<file path="config.mk">
export PLATFORM = ihp-sg13g2
export DESIGN_NAME = divider_8_4_bit_seq
export DESIGN_NICKNAME = d
export VERILOG_FILES = /design/src/rtl/divider_8_4_bit_seq.sv
export SDC_FILE = /design/constraint.sdc
export NUM_CORES = 1
export LEC_CHECK = 0
export ABC_CLOCK_PERIOD_IN_PS = 1320
export BUFFER_PORTS_ARGS = -buffer_cell sg13g2_buf_2
export CORE_MARGIN = 22
export CORE_UTILIZATION = 54
export CTS_BUF_LIST = sg13g2_buf_4 sg13g2_buf_8
export DETAILED_ROUTE_END_ITERATION = 10
export HOLD_SLACK_MARGIN = 0.12
export PLACE_DENSITY = 0.88
export SETUP_SLACK_MARGIN = 0.05
export SYNTH_ARGS = -nofsm -noshare
export SYNTH_HDL_FRONTEND = slang
export SYNTH_SLANG_ARGS = --single-unit
</file>
<file path="constraint.sdc">
create_clock -name clk -period 1.32 [get_ports clk]
set_input_delay 0.066 -clock clk [delete_from_list [all_inputs] [get_ports clk]]
set_output_delay 0.066 -clock clk [all_outputs]
set_load 0.02 [all_outputs]
</file>
<file path="src/rtl/divider_8_4_bit_seq.sv">
// Sequential restoring divider: 8-bit dividend / 4-bit divisor, one quotient bit per clock.
// Define DIVIDER_SIGNED_EN for two's-complement operands (magnitude core plus sign fix-up).
module divider_8_4_bit_seq (
    input  logic       clk,
    input  logic       rst_n,
    input  logic       start,
    input  logic [7:0] dividend,
    input  logic [3:0] divisor,
    output logic       busy,
    output logic       done,
    output logic [7:0] quotient,
    output logic [3:0] remainder,
    output logic       div_zero
);

    // state | meaning
    // IDLE  | waiting for start; operands captured on the accept edge
    // CALC  | eight shift/subtract steps, dividend MSB first
    // DONE  | one-cycle done pulse with results valid, then back to IDLE
    typedef enum logic [1:0] {IDLE, CALC, DONE} state_t;

    state_t     state;
    logic [7:0] dvd_r;
    logic [3:0] dvs_r;
    logic [3:0] partial;
    logic [2:0] cnt;
    logic [6:0] q_work;

    logic [7:0] a_mag;
    logic [3:0] b_mag;
    logic [4:0] p;
    logic       ge;
    logic [3:0] rem_next;
    logic [7:0] q_next;
    logic [7:0] q_final;
    logic [3:0] r_final;

`ifdef DIVIDER_SIGNED_EN
    logic neg_q;
    logic neg_r;

    // -128 maps to magnitude 128, which still fits the unsigned core
    always_comb begin
        a_mag = dividend[7] ? (~dividend + 8'd1) : dividend;
        b_mag = divisor[3]  ? (~divisor + 4'd1)  : divisor;
    end
`else
    assign a_mag = dividend;
    assign b_mag = divisor;
`endif

    // The partial remainder is always below the divisor, so four stored bits suffice
    always_comb begin
        p        = {partial, dvd_r[7]};
        ge       = (p >= {1'b0, dvs_r});
        rem_next = ge ? 4'(p - {1'b0, dvs_r}) : p[3:0];
        q_next   = {q_work, ge};
`ifdef DIVIDER_SIGNED_EN
        q_final  = neg_q ? (~q_next + 8'd1) : q_next;
        r_final  = neg_r ? (~rem_next + 4'd1) : rem_next;
`else
        q_final  = q_next;
        r_final  = rem_next;
`endif
    end

    always_ff @(posedge clk or negedge rst_n) begin
        if (!rst_n) begin
            state     <= IDLE;
            dvd_r     <= 8'h00;
            dvs_r     <= 4'h0;
            partial   <= 4'h0;
            cnt       <= 3'd0;
            q_work    <= 7'h00;
            busy      <= 1'b0;
            done      <= 1'b0;
            quotient  <= 8'h00;
            remainder <= 4'h0;
            div_zero  <= 1'b0;
`ifdef DIVIDER_SIGNED_EN
            neg_q     <= 1'b0;
            neg_r     <= 1'b0;
`endif
        end else begin
            case (state)
                IDLE: begin
                    if (start) begin
                        busy    <= 1'b1;
                        dvd_r   <= a_mag;
                        dvs_r   <= b_mag;
                        partial <= 4'h0;
                        cnt     <= 3'd0;
                        q_work  <= 7'h00;
`ifdef DIVIDER_SIGNED_EN
                        neg_q   <= dividend[7] ^ divisor[3];
                        neg_r   <= dividend[7];
`endif
                        if (divisor == 4'h0) begin
                            quotient  <= 8'hFF;
                            remainder <= dividend[3:0];
                            div_zero  <= 1'b1;
                            done      <= 1'b1;
                            state     <= DONE;
                        end else begin
                            div_zero  <= 1'b0;
                            state     <= CALC;
                        end
                    end
                end
                CALC: begin
                    partial <= rem_next;
                    q_work  <= q_next[6:0];
                    dvd_r   <= {dvd_r[6:0], 1'b0};
                    cnt     <= cnt + 3'd1;
                    if (cnt == 3'd7) begin
                        quotient  <= q_final;
                        remainder <= r_final;
                        done      <= 1'b1;
                        state     <= DONE;
                    end
                end
                DONE: begin
                    done  <= 1'b0;
                    busy  <= 1'b0;
                    state <= IDLE;
                end
                default: state <= IDLE;
            endcase
        end
    end

endmodule

</file>
* Word-level counts from Yosys, hierarchy flattened
Cells that the tools add are included.
** Operators by class
- $add $sub $neg :: 2
- Order comparisons :: 1
- Equal/unequal tests :: 6
- Muxes and demuxes :: 28
- Reduce and logical (&&, ||, !) cells :: 11
** Operator list (number)
- 8-bit 2-to-1 mux :: 4
- 8-bit case mux with 2 select lines :: 2
- 4-bit 2-to-1 mux :: 5
- 4-bit case mux with 2 select lines :: 2
- 7-bit case mux with 2 select lines :: 1
- 2-bit AND reduction :: 4
- 4-bit AND reduction :: 2
- 7-bit 2-to-1 mux :: 1
- 2-bit 2-to-1 mux :: 3
- 2-bit != test (second input constant) :: 3
- 3-bit case mux with 2 select lines :: 1
- 5-bit by 4-bit >= comparator with 1-bit output :: 1
- 1-bit 2-to-1 mux :: 5
- 4-bit logical NOT :: 1
- 2-bit case mux with 2 select lines :: 1
- 2-bit nonzero test :: 2
- 4-bit subtractor :: 1
- 3-bit by 1-bit adder with 3-bit output (second input constant) :: 1
- 3-bit == test (second input constant) :: 1
- 3-bit 2-to-1 mux :: 1
- 1-bit case mux with 3 select lines :: 1
- 3-bit nonzero test :: 1
- 2-bit by 1-bit == test with 1-bit output (second input constant) :: 1
- 2-bit == test (second input constant) :: 1
- other kinds (2) :: 2
** Storage, ports and cells
- Flip-flop bits (word level) :: 43
- Output and inout port bits :: 15
- Word-level logic and storage cells :: 59

* Logic depth before layout (Yosys ltp)
Gate-level depths: netlist of run 1.
- Depth after elaboration :: 4
- Gate-level depth with buffers :: 9
- Depth with buffers taken out :: 6

* Worst setup path before layout of run 1
Ideal clock, no wire load.
- Path kind :: flip-flop to flip-flop
- Start :: register state[0]
- End :: register remainder[3]
- Setup time :: 0.124 ns
- Data arrival time :: 0.946 ns
- Setup slack :: 0.250 ns
- Stages on the path, launching flop included :: 10
- Cell sequence :: dfrbpq_1 -> nor2b_2 -> and2_1 -> buf_8 -> and2_2 -> or2_2 -> buf_8 -> buf_16 -> o21ai_1 -> a21oi_1
** On the way
- Longest elaborated chain between the ends :: 3
** RTL lines
- start, declared :: RTL line 22 : state_t state;
- start signal, assigned :: RTL line 69 : state <= IDLE;
- start signal, assigned :: RTL line 103 : state <= DONE;
- start signal, assigned :: RTL line 106 : state <= CALC;
- 2-bit by 1-bit == test with 1-bit output / 2-bit logical NOT (equally long branches) :: RTL line 85 : case (state)
- 2-bit != test (no line) / 2-bit nonzero test (equally long branches)
- 4-bit AND reduction (no line)
- end signal, assigned :: RTL line 100 : remainder <= dividend[3:0];
- end signal, assigned :: RTL line 117 : remainder <= r_final;
- end, declared :: RTL line 12 : output logic [3:0] remainder,
Several ways; a longest one is shown, not always the timed one.
A chain may end at the register's enable or synchronous reset.

* Worst setup path in the final report of run 1
- Start :: input divisor[1]
- End :: register remainder[1]
** On the way
- Longest elaborated chain between the ends :: 3
** RTL lines
- start, declared :: RTL line 8 : input logic [3:0] divisor,
- 4-bit logical NOT :: RTL line 98 : if (divisor == 4'h0) begin
- 2-bit != test (no line)
- 4-bit AND reduction (no line)
No other way between the ends.

==> results of run 1 <==
==> synthesized netlist by cell type <==
| library cell | n | share of area [%] |
|---|---|---|
| dfrbpq_1 | 43 | 55 |
| a21oi_1 | 27 | 6.4 |
| nor2_1 | 25 | 4.8 |
| o21ai_1 | 21 | 5.0 |
| nand2_1 | 18 | 3.4 |
| inv_1 | 14 | 2.0 |
| and2_1 | 11 | 2.6 |
| a22oi_1 | 8 | 2.3 |
| nand2b_1 | 6 | 1.4 |
| a21o_1 | 5 | 1.7 |
| buf_1 | 5 | 0.95 |
| mux2_2 | 4 | 2.1 |
| nand3_1 | 4 | 0.95 |
| nor3_1 | 4 | 0.95 |
| buf_8 | 3 | 1.9 |
| nor2b_1 | 3 | 0.72 |
| a221oi_1 | 2 | 0.76 |
| xnor2_1 | 2 | 0.76 |
| xor2_1 | 2 | 0.76 |
| and2_2 | 1 | 0.29 |
| and3_1 | 1 | 0.33 |
| buf_16 | 1 | 1.2 |
| inv_4 | 1 | 0.29 |
| nand2_2 | 1 | 0.29 |
| nand3b_1 | 1 | 0.33 |
| nor2_2 | 1 | 0.29 |
| nor2b_2 | 1 | 0.33 |
| nor4_1 | 1 | 0.29 |
| nor4_2 | 1 | 0.57 |
| or2_1 | 1 | 0.24 |
| or2_2 | 1 | 0.29 |
| or3_1 | 1 | 0.33 |
==> critical path, cell delays in order <==
cell and delay (ps):
dlygate4sd3_1 360, buf_2 90, nor4_2 230, and2_2 190, or2_2 140, buf_2 130, and2_1 100, a21oi_1 50
==> layout by cell type (no fill, tap or decap), types with 2 or more instances in the layout <==
cell,n
buf_1,19
a21o_1,5
nor2_1,24
xor2_1,2
nand3_1,4
dfrbpq_1,43
nand2b_1,6
buf_4,10
nor2_2,2
and2_1,11
inv_1,19
o21ai_1,21
xnor2_1,2
a22oi_1,8
nor2b_1,3
nand2_1,18
nor3_1,4
a21oi_1,27
buf_2,31
mux2_2,4
a221oi_1,2
dlygate4sd3_1,13
==> cells by family (layout without fill, tap and decap cells) <==
| group | Yosys count | in the layout | synth area share, % |
|---|---|---|---|
| compound gates | 63 | 63 | 16.17 |
| xor+xnor | 4 | 4 | 1.528 |
| buf+inv | 24 | 93 | 6.301 |
| flops | 43 | 43 | 55.42 |
| mux | 4 | 4 | 2.100 |
| simple gates | 82 | 82 | 18.47 |
==> state kept, by name (all words and copies together), names as in the netlist <==
name / flops
cnt: 3
busy: 1
div_zero: 1
remainder: 4
dvd_r: 8
done: 1
state: 2
dvs_r: 4
quotient: 8
q_work: 7
partial: 4
==> path summary, 6_finish.rpt <==
check                      depth (start not counted)  slack, ps  startpoint            to
hold / removal                                     2        170       rst_n  remainder[0]
min in group clk                                   2        290    dvd_r[6]      dvd_r[6]
setup reg to reg                                   6        190    dvd_r[7]    partial[3]
setup / recovery                                   8         80  divisor[1]  remainder[1]
max in group asynchronous                          3        860       rst_n     q_work[5]
hold reg to reg                                    2        290    dvd_r[6]      dvd_r[6]
==> layout make-up <==
class                      count  area [µm²]
fill                         334        2489
sequential                    43        2107
multi-input combinational    153        1459
timing repair buffer          64       645.9
clock buffer                   9       130.6
inverter                      15       87.09
clock inverter                 5       27.22
==> power groups by stage <==
stage / Sequential (µW) / Clock [µW] / Combinational, µW
final: 2790 / 552 / 1510
after global routing: 2830 / 608 / 1680
after CTS: 2790 / 564 / 1510
after detailed placement: 2810 / 0 / 1480
after global placement: 2800 / 0 / 1430
after floorplan: 2840 / 0 / 983
==> routing by layer <==
layer	part of all wire, %	vias to the layer above	track usage (%)
Metal5	0	-	0
Metal4	4.3	0	0
Metal3	38	38	8.256
Metal2	57	735	16.63
Metal1	-	911	-
==> stage by stage <==
step	util, %	instances	instance area (µm²)	total power [µW]	worst slack [ps]
floorplan	-	220	3801	3822	250.1
global placement	58.54	260	4066	4226	225.0
detailed placement	58.54	260	4066	4295	155.2
CTS	63.87	287	4436	4871	72.99
global route	64.16	289	4456	5115	40.09
finish	64.16	289	4456	4850	78.60
==> repair_timing <==
action,CTS,global route
gates resized for setup,0,2
hold buffers,13,0
hold endpoints to repair,14,0
setup buffers,0,2
setup endpoints to repair,0,9
==> impl_metrics.py, run 1 <==
metrics = {
    "routing": {
        "drtIter0Drc": 110,
        "vias": 1684,
        "ant_nets": 0,
        "wirelength_um": 6770,
        "firstDrtPassIters": 5,
        "wire_per_inst_um": 23.43,
        "wl_metal4_um": 288,
        "vias_per_cell": 5.827,
        "remaining_drc_errors": 0,
        "routed-wl-metal3_um": 2594,
        "wl_metal2_um": 3887,
    },
    "place": {
        "hpwl_um": 5233,
        "port_buffers": 29,
        "gp_congestion": 0.4809,
    },
    "finish": {
        "nets": 301,
        "area_growth_pct": 17.23,
        "antenna_cells": 0,
        "drive_gt1_share_pct": 18.34,
    },
    "pwr": {
        "switching_power_uw": 1405,
        "switching_share_pct": 28.98,
        "ir_worst_vdd_v": 0.006736,
        "leakagePower_uw": 0.1873,
        "power_frac_clock_pct": 11.4,
        "internal_power_uw": 3444,
        "power_frac_comb_pct": 31.0,
        "seqPwrFrac_pct": 57.6,
        "p_per_area_nw_per_um2": 1088,
    },
    "timing": {
        "finalSetupViolCount": 0,
        "maxSlewViolCount": 0,
        "fin_hold_ws_ps": 170.2,
        "timing.fmax_mhz": 805.5,
        "rsz0062_at_grt": "no",
        "hold_viol_final": 0,
        "tns_ps": 0,
        "drv_fanout": 0,
        "finalCritPeriodShare_pct": 94.05,
        "slew_headroom_pct": 90.49,
        "skew_ps": 3.410,
        "worstMarginPinSlew_ps": 238.5,
        "period_needed_ps": 1241,
    },
    "clocking": {
        "clockBufferDepth": 2,
        "cts_sinks": 43,
        "cts_tree": "done",
        "cts_max_level": 3,
        "clock_latency_ps": 230,
        "cts_root_buffer": "buf_4",
        "numCtsBuffers": 9,
        "path_clk_slew_ps": 40,
    },
    "die": {
        "die_h_um": 127.9,
        "core_area_um2": 6946,
        "row_count": 22,
        "dieArea_um2": 16360,
        "start_util_pct": 54.73,
        "tap_cells": 0,
        "ios": 30,
        "die_x_um": 127.9,
    },
    "global_route": {
        "grt_pass1_vias": 1671,
        "grt.overflow.total": 0,
        "track_usage_pct": 5.945,
        "grt_max_degree": 9,
        "grt_pass1_wl_um": 10430,
        "grt_antenna_before_repair": 0,
    },
    "outcome": {
        "status": "finished, final reports clean",
    },
    "logic_synthesis": {
        "synthesis.area_um2": 3801,
        "syn-instance-count": 220,
        "ys_ff_latch": 43,
        "ys_seq_area_share_pct": 55.42,
        "yosys.cell_types.count": 32,
        "synth_fp_nets": 235,
        "syn_avg_cell_area_um2": 17.28,
        "yosysWarnings": 1,
    },
    "worst_setup_path": {
        "worst-setup-path-type": "in -> reg",
        "critPathArrivalTime_ps": 1350,
        "startpoint_type": "primary input",
        "cp-end-kind": "flip-flop",
        "cp_data_required_time_ps": 1430,
        "cp_max_fo": 8,
    },
    "flow_run": {
        "maxCapViolations": 0,
    },
    "worst_hold_path": {
        "min_path_type": "in -> async",
    },
}
Note: power is estimated with default switching activity, not from simulation.
==> run 2, diff against run 1 <==
--- a/config.mk
+++ b/config.mk
@@ -8,11 +8,11 @@
 export ABC_CLOCK_PERIOD_IN_PS = 1320
 export BUFFER_PORTS_ARGS = -buffer_cell sg13g2_buf_2
 export CORE_MARGIN = 22
-export CORE_UTILIZATION = 54
+export CORE_UTILIZATION = 45
 export CTS_BUF_LIST = sg13g2_buf_4 sg13g2_buf_8
 export DETAILED_ROUTE_END_ITERATION = 10
 export HOLD_SLACK_MARGIN = 0.12
-export PLACE_DENSITY = 0.88
+export PLACE_DENSITY = 0.76
 export SETUP_SLACK_MARGIN = 0.05
 export SYNTH_ARGS = -nofsm -noshare
 export SYNTH_HDL_FRONTEND = slang
==> impl_metrics.py, run 2 (synthesis results as in run 1) <==
metrics = {
    "routing": {
        "ant_nets": 0,
        "remaining_drc_errors": 0,
        "firstDrtPassIters": 5,
        "vias_per_cell": 5.807,
        "wirelength_um": 6625,
        "vias": 1684,
        "wire_per_inst_um": 22.84,
        "drtIter0Drc": 83,
    },
    "timing": {
        "tns_ps": 0,
        "timing.fmax_mhz": 844.0,
        "finalCritPeriodShare_pct": 89.76,
        "period_needed_ps": 1185,
        "maxSlewViolCount": 0,
        "finalSetupViolCount": 0,
        "skew_ps": 5.481,
        "drv_fanout": 0,
        "worstMarginPinSlew_ps": 255.2,
        "hold_viol_final": 0,
        "slew_headroom_pct": 89.82,
        "rsz0062_at_grt": "yes",
    },
    "worst_setup_path": {
        "worst-setup-path-type": "in -> reg",
        "slowest_delay_ps": 360,
        "startpoint_type": "primary input",
        "rrSetupSlack_ps": 150,
        "path_cells": "dlygate4sd3_1 > buf_2 > nor4_2 > and2_2 > or2_2 > buf_2 > nor2_1 > a21oi_1",
        "cp_data_required_time_ps": 1410,
        "reg2reg_from": "state[0]",
        "r2r_cells": 6,
        "critPathArrivalTime_ps": 1280,
        "cpMaxStageDelayCell": "dlygate4sd3_1",
        "r2r_end": "dvd_r[1]",
        "cp.depth": 8,
        "critical_path_buf_inv_count": 3,
        "path_delay_family": "buffers and inverters",
        "cp_max_fo": 8,
        "cp-end-kind": "flip-flop",
        "cp_common_cell": "buf_2",
    },
    "global_route": {
        "grt_pass1_vias": 1746,
        "grt.overflow.total": 0,
        "grt_pass1_wl_um": 10450,
        "grt_antenna_before_repair": 0,
        "track_usage_pct": 5.240,
        "grt_max_degree": 9,
    },
    "worst_hold_path": {
        "min_path_type": "in -> reg",
        "whs_path_depth": 4,
        "hold-path-endpoint": "done",
        "hold_start": "divisor[2]",
    },
    "finish": {
        "antenna_cells": 0,
        "mostFrequentLayoutCells": "dfrbpq_1 (43), buf_2 (32), a21oi_1 (27), nor2_1 (25), o21ai_1 (21)",
        "drive_gt1_share_pct": 17.93,
        "nets": 302,
        "fillers": 468,
        "final_common_cell": "dfrbpq_1",
        "reg.largest.list": "dvd_r: 8 flops, quotient: 8 flops, q_work: 7 flops",
        "fin_util_pct": 53.66,
        "area_growth_pct": 17.42,
    },
    "pwr": {
        "p_per_area_nw_per_um2": 1083,
        "leakagePower_uw": 0.2646,
        "ir_worst_vdd_v": 0.006923,
        "power.total_uw": 4834,
    },
    "place": {
        "hpwl_um": 5142,
        "port_buffers": 29,
        "gp_congestion": 0.4691,
    },
    "clocking": {
        "clock_latency_ps": 220,
        "cts_sinks": 43,
        "cts_root_buffer": "buf_4",
        "cts_max_level": 3,
        "clockBufferDepth": 2,
        "cts_tree": "done",
        "path_clk_slew_ps": 50,
        "numCtsBuffers": 9,
    },
    "die": {
        "start_util_pct": 45.70,
        "row_count": 24,
        "core_area_um2": 8317,
        "dieArea_um2": 18470,
        "ios": 30,
        "tap_cells": 0,
        "die_x_um": 135.9,
        "die_h_um": 135.9,
    },
    "flow_run": {
        "maxCapViolations": 0,
    },
    "outcome": {
        "status": "finished, final reports clean",
    },
}
run 2: cell type report:
cell class | instances | area [µm²] | share of cell area, %
clock buffers | 9 | 130.6 | 2.927
multi-input cells | 153 | 1455 | 32.60
flip-flops and latches | 43 | 2107 | 47.20
inverters | 15 | 87.09 | 1.951
clock inverters | 5 | 27.22 | 0.6098
repair buffers | 65 | 656.8 | 14.72
run 2: worst max-delay path by stage:
stage	from	endpoint	slack, ps
floorplan	state[0]	remainder[3]	250
global placement	state[1]	quotient[5]	200
detailed placement	state[1]	quotient[5]	130
CTS	divisor[0]	quotient[5]	70
global route	divisor[0]	quotient[5]	50
finish	divisor[0]	quotient[5]	140
run 2: worst reg2reg max path, delay by kind of cell (launching register included):
family	cells	stage delay, ps
buffers and inverters	2	300
DFF	1	250
and+or+nand+nor	2	310
AOI/OAI and AO/OA	2	180
run 2: where the power goes:
| group | internal, µW | switching [µW] |
|---|---|---|
| Clock | 262 | 292 |
| Sequential | 2510 | 266 |
| Combinational | 668 | 833 |
| Total | 3440 | 1390 |
run 2: stage by stage:
stage | hold WS [ps] | cell area [µm²] | cells | worst slack [ps]
global placement | 267.0 | 4073 | 262 | 199.2
global route | 140.5 | 4463 | 290 | 46.33
CTS | 124.3 | 4460 | 290 | 66.53
finish | 133.4 | 4463 | 290 | 135.2
detailed placement | 267.0 | 4073 | 262 | 132.5
floorplan | 163.0 | 3801 | 220 | 250.1
run 2: timing repair:
action,CTS,global route
resized for setup,0,2
setup buffers,0,0
endpoints found under the setup margin,0,9
endpoints found under the hold margin,17,0
hold buffers,14,0
run 2: metal layers:
metal / up-vias / share of wire [%] / routed length [µm] / GRT usage, %
Metal1: 915 / - / - / -
Metal2: 751 / 57 / 3752 / 13.84
Metal3: 18 / 42 / 2769 / 7.895
Metal4: 0 / 1.6 / 104 / 0
Metal5: - / 0 / 0 / 0
==> run 3, diff against run 2 <==
--- a/config.mk
+++ b/config.mk
@@ -8,11 +8,11 @@
 export ABC_CLOCK_PERIOD_IN_PS = 1320
 export BUFFER_PORTS_ARGS = -buffer_cell sg13g2_buf_2
 export CORE_MARGIN = 22
-export CORE_UTILIZATION = 45
+export CORE_UTILIZATION = 55
 export CTS_BUF_LIST = sg13g2_buf_4 sg13g2_buf_8
 export DETAILED_ROUTE_END_ITERATION = 10
 export HOLD_SLACK_MARGIN = 0.12
-export PLACE_DENSITY = 0.76
+export PLACE_DENSITY = 0.89
 export SETUP_SLACK_MARGIN = 0.05
 export SYNTH_ARGS = -nofsm -noshare
 export SYNTH_HDL_FRONTEND = slang
==> impl_metrics.py, run 3 (synthesis results as in run 1) <==
metrics = {
    "clocking": {
        "cts_sinks": 43,
        "clockBufferDepth": 2,
        "clock_latency_ps": 230,
        "path_clk_slew_ps": 50,
        "cts_root_buffer": "buf_4",
        "cts_tree": "done",
        "cts_max_level": 3,
        "numCtsBuffers": 9,
    },
    "timing": {
        "maxSlewViolCount": 0,
        "finalCritPeriodShare_pct": 92.12,
        "worstMarginPinSlew_ps": 236.9,
        "timing.fmax_mhz": 822.3,
        "rsz0062_at_grt": "no",
        "tns_ps": 0,
        "slew_headroom_pct": 90.55,
        "period_needed_ps": 1216,
        "skew_ps": 6.884,
        "hold_viol_final": 0,
        "drv_fanout": 0,
        "finalSetupViolCount": 0,
    },
    "routing": {
        "drtIter0Drc": 61,
        "vias": 1720,
        "firstDrtPassIters": 4,
        "wire_per_inst_um": 22.47,
        "vias_per_cell": 5.850,
        "ant_nets": 0,
        "remaining_drc_errors": 0,
        "wirelength_um": 6605,
    },
    "die": {
        "tap_cells": 0,
        "core_area_um2": 6592,
        "dieArea_um2": 16160,
        "ios": 30,
        "row_count": 21,
        "die_x_um": 127.1,
        "die_h_um": 127.1,
        "start_util_pct": 57.67,
    },
    "finish": {
        "fin_area_um2": 4509,
        "reg.largest.list": "dvd_r: 8 flops, quotient: 8 flops, q_work: 7 flops",
        "area_growth_pct": 18.62,
        "fillers": 309,
        "mostFrequentLayoutCells": "dfrbpq_1 (43), buf_2 (30), a21oi_1 (27), nor2_1 (24), buf_1 (24)",
        "drive_gt1_share_pct": 17.69,
        "final_common_cell": "dfrbpq_1",
        "nets": 306,
        "antenna_cells": 0,
    },
    "place": {
        "port_buffers": 29,
        "gp_congestion": 0.4878,
        "dpl_cell_area_um2": 4110,
        "hpwl_um": 5163,
    },
    "worst_setup_path": {
        "path_cells": "dlygate4sd3_1 > buf_2 > nor4_2 > dlygate4sd3_1 > a21oi_1 > o21ai_1",
        "r2r_end": "partial[3]",
        "critPathArrivalTime_ps": 1320,
        "cpMaxStageDelayCell": "dlygate4sd3_1",
        "worst-setup-path-type": "in -> reg",
        "cp_common_cell": "dlygate4sd3_1",
        "path_delay_family": "buffers and inverters",
        "rrSetupSlack_ps": 190,
        "crit_path_start": "divisor[1]",
        "slowest_delay_ps": 450,
        "cp_data_required_time_ps": 1420,
        "crit_path_end": "done",
        "reg2reg_from": "dvd_r[7]",
        "startpoint_type": "primary input",
        "cp-end-kind": "flip-flop",
        "cp_max_fo": 4,
        "cp.depth": 6,
        "r2r_cells": 6,
        "critical_path_buf_inv_count": 3,
    },
    "global_route": {
        "grt.overflow.total": 0,
        "grt_pass1_wl_um": 10800,
        "track_usage_pct": 6.047,
        "grt_pass1_vias": 1781,
        "grt_antenna_before_repair": 0,
        "grt_max_degree": 9,
    },
    "pwr": {
        "p_per_area_nw_per_um2": 1077,
        "ir_worst_vdd_v": 0.007540,
        "leakagePower_uw": 0.1599,
        "power.total_uw": 4858,
    },
    "flow_run": {
        "maxCapViolations": 0,
    },
    "worst_hold_path": {
        "min_path_type": "in -> reg",
    },
    "outcome": {
        "status": "finished, final reports clean",
    },
}
[run 3: power by group]
group          internal [µW]  switching (µW)  total, µW
Sequential              2510             264       2780
Combinational            675             851       1530
Clock                    262             293        555
[run 3: routing by layer]
metal   track usage, %  routed length (µm)
Metal2           15.83                3730
Metal4               0                  93
Metal5               0                   0
Metal3           9.200                2781
[run 3: cell type report]
class	count	area (µm²)	area share, %
multi-input cells	153	1459	32.35
clock buffers	9	130.6	2.897
inverters	15	87.09	1.932
flip-flops and latches	43	2107	46.72
clock inverters	5	27.22	0.6036
repair buffers	69	698.5	15.49
[run 3: worst min-delay path by stage]
stage | from | to | slack [ps] | cells past startpoint
finish | dividend[1] | remainder[1] | 130 | 4
CTS | dividend[1] | remainder[1] | 120 | 4
global route | dividend[1] | remainder[1] | 130 | 4
floorplan | rst_n | busy | 160 | 0
detailed placement | dividend[0] | dvd_r[0] | 270 | 3
global placement | dividend[0] | dvd_r[0] | 260 | 3
[run 3: stage by stage]
stage	instances	hold slack, ps	setup WS, ps	utilization, %
6_report	294	126.1	104.0	68.40
5_1_grt	294	127.2	52.97	68.40
4_1_cts	293	120.5	93.19	68.21
3_5_place_dp	265	269.1	178.2	62.35
3_3_place_gp	265	257.2	200.0	62.35
2_1_floorplan	220	163.0	250.1	-
[run 3: worst min-delay path: cells and delay by family]
kind / cells / cell delay, ps
simple gates: 2 / 150
compound gates: 1 / 60
buf+inv: 1 / 60
[run 3: timing repair]
action | 4_1_cts | 5_1_grt
hold endpoints to repair | 20 | 0
hold buffers | 14 | 0
gates resized for setup | 0 | 2
endpoints found under the setup margin | 0 | 6
setup buffers | 0 | 1
